--- src/rtl/serial_sub_ctrl.sv ---
// serial_sub_ctrl
//   Bit-serial subtractor. One full-subtractor cell and one borrow flop
//   produce d = a - b - bin_init (mod 2^WIDTH), one bit per clock, LSB first.
//   A start in IDLE latches the operands. WIDTH RUN cycles follow, then a
//   single DONE cycle, and the block returns to IDLE.
//
// Ports
//   clk      in   rising-edge clock
//   rst      in   synchronous active-high reset
//   start    in   request, sampled only in IDLE
//   a, b     in   WIDTH-bit minuend / subtrahend, latched on accepted start
//   bin_init in   initial borrow-in, latched on accepted start
//   busy     out  high in RUN and DONE
//   done     out  one-cycle pulse, results valid from this cycle on
//   d        out  WIDTH-bit difference, held until the next DONE or reset
//   bout     out  final borrow-out (1 when a < b + bin_init, unsigned)
//   ovf      out  signed overflow flag
//
// Build option
//   SERIAL_SUB_OVF_EN  when defined, ovf is captured from the sign bits at the
//                      last bit. When undefined, ovf is constant 0.

module serial_sub_ctrl #(
  parameter int WIDTH = 8
) (
  input  logic             clk,
  input  logic             rst,
  input  logic             start,
  input  logic [WIDTH-1:0] a,
  input  logic [WIDTH-1:0] b,
  input  logic             bin_init,
  output logic             busy,
  output logic             done,
  output logic [WIDTH-1:0] d,
  output logic             bout,
  output logic             ovf
);

  localparam int CNTW = $clog2(WIDTH) + 1;

  typedef enum logic [1:0] {
    IDLE = 2'b00,
    RUN  = 2'b01,
    DONE = 2'b10,
    BAD  = 2'b11
  } state_t;

  state_t state, state_next;

  logic [WIDTH-1:0] sa, sb, res, res_next, d_q;
  logic [CNTW-1:0]  cnt;
  logic             br, bout_q;
  logic             x, y, diff, borrow, last_bit;

  // The cell always looks at the current LSBs and the stored borrow.
  assign x        = sa[0];
  assign y        = sb[0];
  assign diff     = x ^ y ^ br;
  assign borrow   = (~x & y) | (~(x ^ y) & br);
  assign last_bit = (state == RUN) && (cnt == CNTW'(WIDTH - 1));

  // New difference bits enter at the MSB. After WIDTH shifts, bit 0 holds the
  // first (LSB) result.
  assign res_next = {diff, {(WIDTH-1){1'b0}}} | (res >> 1);

  // State register
  always_ff @(posedge clk) begin
    if (rst) state <= IDLE;
    else     state <= state_next;
  end

  // Next-state and handshake outputs
  always_comb begin
    state_next = state;
    busy       = 1'b0;
    done       = 1'b0;
    case (state)
      IDLE: if (start) state_next = RUN;
      RUN: begin
        busy = 1'b1;
        if (cnt == CNTW'(WIDTH - 1)) state_next = DONE;
      end
      DONE: begin
        busy       = 1'b1;
        done       = 1'b1;
        state_next = IDLE;
      end
      default: state_next = IDLE;
    endcase
  end

  // Operand shifters, borrow flop, bit counter and result registers.
  // The visible result loads directly from the final shift, so it changes
  // only at the RUN->DONE edge and never shows partial values.
  always_ff @(posedge clk) begin
    if (rst) begin
      sa     <= '0;
      sb     <= '0;
      res    <= '0;
      br     <= 1'b0;
      cnt    <= '0;
      d_q    <= '0;
      bout_q <= 1'b0;
    end else begin
      case (state)
        IDLE: if (start) begin
          sa  <= a;
          sb  <= b;
          br  <= bin_init;
          cnt <= '0;
          res <= '0;
        end
        RUN: begin
          sa  <= sa >> 1;
          sb  <= sb >> 1;
          res <= res_next;
          br  <= borrow;
          cnt <= cnt + 1'b1;
          if (last_bit) begin
            d_q    <= res_next;
            bout_q <= borrow;
          end
        end
        default: ;
      endcase
    end
  end

  assign d    = d_q;
  assign bout = bout_q;

`ifdef SERIAL_SUB_OVF_EN
  logic ovf_q;

  // At the last bit, x and y are the operand sign bits and diff is the result
  // MSB. Overflow occurs when the signs differ and the result sign differs
  // from the minuend sign.
  always_ff @(posedge clk) begin
    if (rst)           ovf_q <= 1'b0;
    else if (last_bit) ovf_q <= (x ^ y) & (x ^ diff);
  end

  assign ovf = ovf_q;
`else
  assign ovf = 1'b0;
`endif

endmodule

--- config.mk ---
export PLATFORM = ihp-sg13g2
export DESIGN_NAME = serial_sub_ctrl
export DESIGN_NICKNAME = d
export VERILOG_FILES = /design/src/rtl/serial_sub_ctrl.sv
export SDC_FILE = /design/constraint.sdc
export NUM_CORES = 1
export LEC_CHECK = 0
export BUFFER_PORTS_ARGS = -buffer_cell sg13g2_buf_2
export CELL_PAD_IN_SITES_DETAIL_PLACEMENT = 1
export CELL_PAD_IN_SITES_GLOBAL_PLACEMENT = 2
export CORE_MARGIN = 35
export CORE_UTILIZATION = 34
export DETAILED_ROUTE_END_ITERATION = 10
export PLACE_DENSITY_LB_ADDON = 0.1
export SETUP_SLACK_MARGIN = 0.1
export SKIP_CTS_REPAIR_TIMING = 1
export SLEW_MARGIN = 5
export SYNTH_ARGS = -nofsm -noshare
export SYNTH_HDL_FRONTEND = slang
export SYNTH_SLANG_ARGS = --single-unit
--- constraint.sdc ---
create_clock -name clk -period 0.9 [get_ports clk]
set_input_delay 0.09 -clock clk [delete_from_list [all_inputs] [get_ports clk]]
set_output_delay 0.09 -clock clk [all_outputs]
set_load 0.05 [all_outputs]
# == After elaboration in Yosys (flattened, before gate mapping) ==
# Cells that the tools add are included.
# W data, S select, Z words.
# classes
n_reduce_logical,7
bitwise_logic,8
muxes,15
n_addsub,1
n_eq_ne,5
# ops
operator,n
$pmux W8 S2,3
$mux W8,3
$or A8 B7 Y8,1
$pmux W4 S2,1
$reduce_and A2 Y1,3
$add A4 B1 Y4 const B,1
$eq A4 B3 Y1 const B,1
$mux W2,2
$mux W4,1
$pmux W2 S2,1
$mux W1,3
$and A1 B1 Y1,2
$eq A2 B1 Y1 const B,1
$eq A2 B2 Y1 const B,1
$logic_not A2 Y1,1
$ne A2 B1 Y1 const B,1
$ne A2 B2 Y1 const B,1
$not A1 Y1,2
$pmux W1 S2,1
$reduce_bool A2 Y1,1
$reduce_or A2 Y1,1
$xor A1 B1 Y1,2
$logic_and A1 B1 Y1,1
$or A1 B1 Y1,1
# word_totals
regBits,40
output_inout_bits,12
wordCells,44
inputBits,20

# == Longest topological paths before layout ==
# Gate-level depths: netlist of the first run.
# logic_depth
ltp_word,5
depth_mapped,7
ltp_nobuf,4

# == Least setup slack after synthesis of the first run ==
# Ideal clock, no wire load.
# synth_path
path_kind,reg2out
startpoint,register state[1]
endpoint,output busy
path_stages_with_launch,4
n_path_buf,1
setup_slack_ns,-0.217
required_time_ns,0.810
arrival_time_ns,1.027
cell_sequence,dfrbpq_1 buf_1 nor2b_1 nand2b_1
# synth_between
elab_chain_cells,3
elab_cells_between_ends,4
classes_between,eq/ne (2); mux (1); reduce/logical (1)
# synth_lines
item,line_no,source
start: declaration,48,"state_t state, state_next;"
start signal: assignment,69,else state <= state_next;
$eq A2 B1 Y1 or $eq A2 B2 Y1 (tied branches),77,case (state)
$reduce_or A2 Y1 (no line) (*),--,
$mux W1 (*),77,
end: declaration,32,"output logic busy,"
# Every way passes the cells marked *; elsewhere a longest branch is shown, timed or not.

# == Worst setup path after layout of the first run ==
# Same ends and word-level chain as after synthesis.

==> metrics.txt, run 1 <==
outcome complete, but fails checks; failing checks setup timing; DP Wirelength between 5000 and 6000 um; Worst Path Required between 0.8 and 0.9 ns; top fanout value on the critical path 3; DR WL/cell ~24 um; fmax roughly 1000 MHz; most used cell, CP buf_8; max-fanout violation count 0; Clock Pin Slew Worst Setup and Hold Paths approximately 0.050 ns; Congestion Overflow GR 0; Metal4 Wirelength about 63 um; Hold EP cnt[1]; Ant. Diodes 0; slowest stage cell, crit path dfrbpq_2; Synth Flop Type dfrbpq_1; cell family with the largest share of critical-path delay buffers and inverters; PwrDens slightly below 800 nW/um^2; crit path cell chain buf_8 > buf_16 > nor2b_2 > nand2b_1 > buf_8; synthesis warning total 1; # clock sinks 39; Int Pwr 3060 uW; final setup fails 35; first drt pass iteration count 4; Compound-Gate Fraction of Synth Area between 7 and 8%; CTS tree done; Final Util 48.2%; ANT nets after route 0; final WL about 7400 um; fraction of layout cells with a size suffix above 1 34.3%; Reg power frac around two thirds; Rel. slew slack between 90 and 100%; Hold Crit Class in2reg; Max Cap Viol 0; buffers and inverters on the worst path 3; Via Count between 1500 and 2000; xor and xnor area share after synthesis less than 1%; GRT Util Overall 3.48%; wl on Metal2 3960 um; full die area 29500 sq um; I/O Buffers 30; crit start category register; simple-gate portion of the synthesized area between 20% and 30%; FF-to-FF Start state[1]; first-pass GRT wire length ~11000 um; Tmin final 0.956 ns; Clock power frac 23.5%; worst-case clock buffer depth 2; final net count 330; Final Skew 0.00895 ns; std cell rows 26; register area share after synthesis approximately 54%; static leakage approximately 0.33 uW; flop-to-flop setup slack -0.05 ns; fin crit share 106%; Synth Instances a little over 200; power share of the combinational group 10.2%; Hold Fails Final Rpt 0; gpl congestion 0.484; Vias/cell just under 5; slowest stage delay, CP 0.20 ns; portion of netlist area occupied by mux cells between 7 and 8%; R2R cell count 6; Slew Limit Fails 0; Worst VDD drop 5150 uV; largest net degree at the start of global routing 9; DR DRC count 0; # IOs 32; Fin Hold WS between 0.06 and 0.07 ns; leading area contributor after synthesis dfrbpq_1; top cells by area, synth dfrbpq_1 (54%), nor2_1 (9.9%), mux2_1 (7.7%), nand2_1 (3.9%), nor3_1 (3.9%); worst slew pin tran between 0.2 and 0.25 ns; Core Region roughly 10000 sq um; setup slack after layout -0.0561 ns; Die Span Y ~170 um; initial antenna violation count 0; vias in the first global route about 1700; area delta synth->final 36.7%; switch share between 10% and 20%; clock buffers created by TritonCTS 9; hold_sp rst; initial core utilization between 30% and 40%; main combinational cell family by area after synthesis simple AND/OR/NAND/NOR gates; Post-synth top cells nor2_1 (48), dfrbpq_1 (39), nand2_1 (19); Yosys reg bits 39; RSZ-0062 raised after global routing true; Avg Cell Area, Syn approximately 17 sq um; Synth top area share between 50% and 60%; Well Taps 0; clock insertion delay at the later pin of the skew report around 0.23 ns; Post-Syn Area ~3500 sq um; 1st-iter DRT viols 43; Netlist cell types 25; sw power roughly 650 uW; terminus of the critical flop-to-flop path res[7]; hold depth 2; H-tree levels 3; CP Capture Type output port; Setup Crit Path Kind reg2out; Die Span X about 170 um; Critical Path AT about 0.87 ns; count leader, synth nor2_1; clk root buf buf_4; routed length on Metal3 ~3400 um
-- logic make-up after synthesis --
group	after synthesis
buf+inv	16
simple gates	102
compound gates	28
xor+xnor	2
other cells	2
flops	39
mux	15
-- per-stage QoR --
stage	std cells	power, uW	worst slack, ns	cell area, sq um	TNS (ns)
2_1_floorplan	242	2700	0.0351	3840	0
3_3_place_gp	287	2780	-0.0873	4170	-1.17
3_5_place_dp	287	2790	-0.0931	4170	-1.08
4_1_cts	303	3660	-0.257	4350	-2.39
5_1_grt	315	3850	-0.111	4820	-2.49
6_report	315	3710	-0.0561	4820	-0.929
-- layer usage --
metal	vias up	track usage (%)	share of wire (%)
Metal2	664	8.36	53
Metal5	-	0	0
Metal1	892	-	-
Metal3	11	5.81	46
Metal4	0	0	0.85
-- state kept, by name (all words and copies together) (netlist names) --
name	cells
bout	1
br	1
cnt	4
d	8
res	7
sa	8
sb	8
state	2
-- layout make-up --
cell class / count / area [sq um]
multi-input combinational: 147 / 1590
clock inverter: 1 / 5.44
clock buffer: 15 / 174
sequential: 39 / 1920
inverter: 2 / 10.9
tie: 40 / 290
fill: 688 / 5180
timing repair buffer: 71 / 831
-- power by group through the flow --
stage	combinational [uW]	clock [uW]	sequential, uW
4_1_cts	302	905	2450
2_1_floorplan	224	0	2470
3_3_place_gp	299	0	2480
6_report	379	873	2460
3_5_place_dp	301	0	2480
5_1_grt	419	975	2460
-- placed cells by master, fill, tap and decap left out --
master    count
nor2b_2       2
tiehi        39
o21ai_1       4
nand2_2       8
nor2_2       14
and2_1        3
tielo         1
nand3_1       2
nand2_1      11
nor2_1       34
nand2b_2      1
inv_1         3
mux2_1       15
buf_16        1
buf_8        12
or2_2         1
buf_4        11
nor3_2        8
buf_1        25
or3_1         1
a21oi_2       8
xnor2_1       2
nor3_1        9
dfrbpq_2      4
nor2b_1       4
a22oi_1      12
a21oi_1       4
buf_2        37
nand2b_1      3
dfrbpq_1     35
nor4_2        1
-- worst max path at each step --
stage                  start     to  slack (ns)  cells past startpoint
finish              state[1]   busy       -0.06                      5
floorplan           state[0]   bout        0.04                      6
detailed placement  state[0]  sa[1]       -0.09                      5
CTS                 state[1]   busy       -0.26                      5
global route        state[1]   busy       -0.11                      5
global placement    state[0]  sa[1]       -0.09                      5
Note: power is estimated with default switching activity, not from simulation.
==> inputs of run 2 (changes only) <==
--- a/config.mk
+++ b/config.mk
@@ -10,3 +10,3 @@
 export CELL_PAD_IN_SITES_GLOBAL_PLACEMENT = 2
-export CORE_MARGIN = 35
+export CORE_MARGIN = 20
 export CORE_UTILIZATION = 34
@@ -16,3 +16,2 @@
 export SKIP_CTS_REPAIR_TIMING = 1
-export SLEW_MARGIN = 5
 export SYNTH_ARGS = -nofsm -noshare
==> constraint.sdc (replaced) <==
create_clock -name clk -period 0.9 [get_ports clk]
set_input_delay 0.18 -clock clk [delete_from_list [all_inputs] [get_ports clk]]
set_output_delay 0.18 -clock clk [all_outputs]
set_load 0.05 [all_outputs]
==> run 2 against run 1 <==
The flow still finishes with violations (setup timing). Routed wire length fell by 8.0%. Combinational power is 4% lower. Die area shrank 32%. Critical path type unchanged. Clock power increased by 1%. First-iteration DRC count increased by 16%. Worst hold slack improved by 0.081 ns. Final cell count down 0.63%. Highest routed layer unchanged. Core utilization fell by 1.6 points. Fmax down 3.4%. Largest cell class unchanged.
==> metrics.txt, run 2 (synthesis results as in run 1) <==
final setup fails 28 (was 35); terminus of the critical flop-to-flop path d[5] (was res[7]); Hold EP sa[0] (was cnt[1]); Max Cap Viol 0 (unchanged); largest net degree at the start of global routing 9 (unchanged); fraction of layout cells with a size suffix above 1 26.2% (was 34.3%); hold_sp rst (unchanged); flop-to-flop setup slack -0.03 ns (was -0.05 ns); Vias/cell 4.97 (about the same); initial core utilization 35.4% (was 35.3%); full die area 20100 sq um (was 29500 sq um); Critical Path AT 0.81 ns (was 0.87 ns); clock buffers created by TritonCTS 9 (unchanged); Fin Hold WS 0.143 ns (was 0.0622 ns); leading cell type in the layout, fill and taps excluded nor2_1 (was tiehi); Ant. Diodes 0 (unchanged); # clock sinks 39 (unchanged); Hold Fails Final Rpt 0 (unchanged); outcome complete, but fails checks (unchanged); Die Span X 142 um (was 172 um); worst slew pin tran 0.185 ns (was 0.201 ns); Slew Limit Fails 0 (unchanged); fmax 1010 MHz (was 1050 MHz); Clock Pin Slew Worst Setup and Hold Paths 0.05 ns (about the same); failing checks setup timing (unchanged); Setup Crit Path Kind reg2out (unchanged); crit start category register (unchanged); I/O Buffers 30 (unchanged); DR DRC count 0 (unchanged); std cell rows 26 (unchanged); clk root buf buf_4 (unchanged); DR WL/cell 21.8 um (was 23.5 um); max-fanout violation count 0 (unchanged); Die Span Y 142 um (was 172 um); worst-case clock buffer depth 2 (unchanged); CTS tree done (unchanged); R2R cell count 6 (unchanged); RSZ-0062 raised after global routing true (unchanged); Final Util 46.7% (was 48.2%); # IOs 32 (unchanged); Final Skew 0.00461 ns (was 0.00895 ns); Worst VDD drop 11200 uV (was 5150 uV); GRT Util Overall 4.95% (was 3.48%); area delta synth->final 31.7% (was 36.7%); final net count 328 (was 330); commonest non-fill, non-tap cells in the layout nor2_1 (42), tiehi (39), buf_2 (35) (was tiehi (39), buf_2 (37), dfrbpq_1 (35)); Via Count 1556 (was 1567); clock insertion delay at the later pin of the skew report 0.23 ns (about the same); fin crit share 110% (was 106%); FF-to-FF Start state[1] (unchanged); setup slack after layout -0.0897 ns (was -0.0561 ns); gpl congestion 0.485 (was 0.484); H-tree levels 3 (unchanged); Congestion Overflow GR 0 (unchanged); finished layout cell area 4640 sq um (was 4820 sq um); ANT nets after route 0 (unchanged); hold depth 2 (unchanged); static leakage 0.328 uW (was 0.325 uW); setup_tns -0.568 ns (was -0.929 ns); first drt pass iteration count 3 (was 4); CP Capture Type output port (unchanged); first-pass GRT wire length 10900 um (was 11000 um); top fanout value on the critical path 4 (was 3); 1st-iter DRT viols 50 (was 43); Core Region 9950 sq um (was 10000 sq um); vias in the first global route 1794 (was 1711); DP Wirelength 5160 um (was 5540 um); DP Area 4190 sq um (was 4170 sq um); final total power 3700 uW (was 3710 uW); initial antenna violation count 0 (unchanged); Tmin final 0.990 ns (was 0.956 ns); Well Taps 0 (unchanged); Worst Path Required 0.72 ns (was 0.81 ns); Rel. slew slack 92.6% (was 92.0%); final WL 6820 um (was 7410 um); PwrDens 797 nW/um^2 (was 769 nW/um^2); Hold Crit Class in2reg (unchanged)
-- run 2: power by group --
group | switching [uW] | internal (uW)
clock network | 437 | 445
registers | 30.3 | 2420
logic | 177 | 188
-- run 2: metrics by stage --
stage          std cells  setup WS [ns]
2_1_floorplan        242        -0.0376
6_report             313        -0.0897
3_3_place_gp         291        -0.0246
4_1_cts              307         -0.195
3_5_place_dp         291        -0.0828
5_1_grt              313         -0.144
-- run 2: routing by layer --
metal   vias up  wire length (um)  GRT usage [%]
Metal5        -                 0              0
Metal4        0                32              0
Metal3        8              2960           7.65
Metal2      662              3840           12.8
Metal1      886                 -              -
-- run 2: worst max path at each step --
stage / depth (start not counted) / from / slack, ns / endpoint
after floorplan: 3 / state[1] / -0.04 / busy
after global placement: 6 / start / -0.02 / sb[2]
after detailed placement: 6 / start / -0.08 / res[5]
after CTS: 4 / state[1] / -0.19 / busy
after global routing: 4 / state[1] / -0.14 / busy
final: 4 / state[1] / -0.09 / busy
-- run 2: layout make-up --
type	instances	area, sq um
Fill cell	701	5310
Multi-Input combinational cell	147	1480
Timing Repair Buffer	69	764
Clock buffer	15	174
Clock inverter	1	5.44
Tie cell	40	290
Inverter	2	10.9
Sequential cell	39	1920
-- run 2: worst max-delay path, cell delays in order (launching register included) --
cell and delay, ns:
dfrbpq_2 0.20, nand2b_2 0.10, buf_2 0.08, nand2b_1 0.08, buf_8 0.10
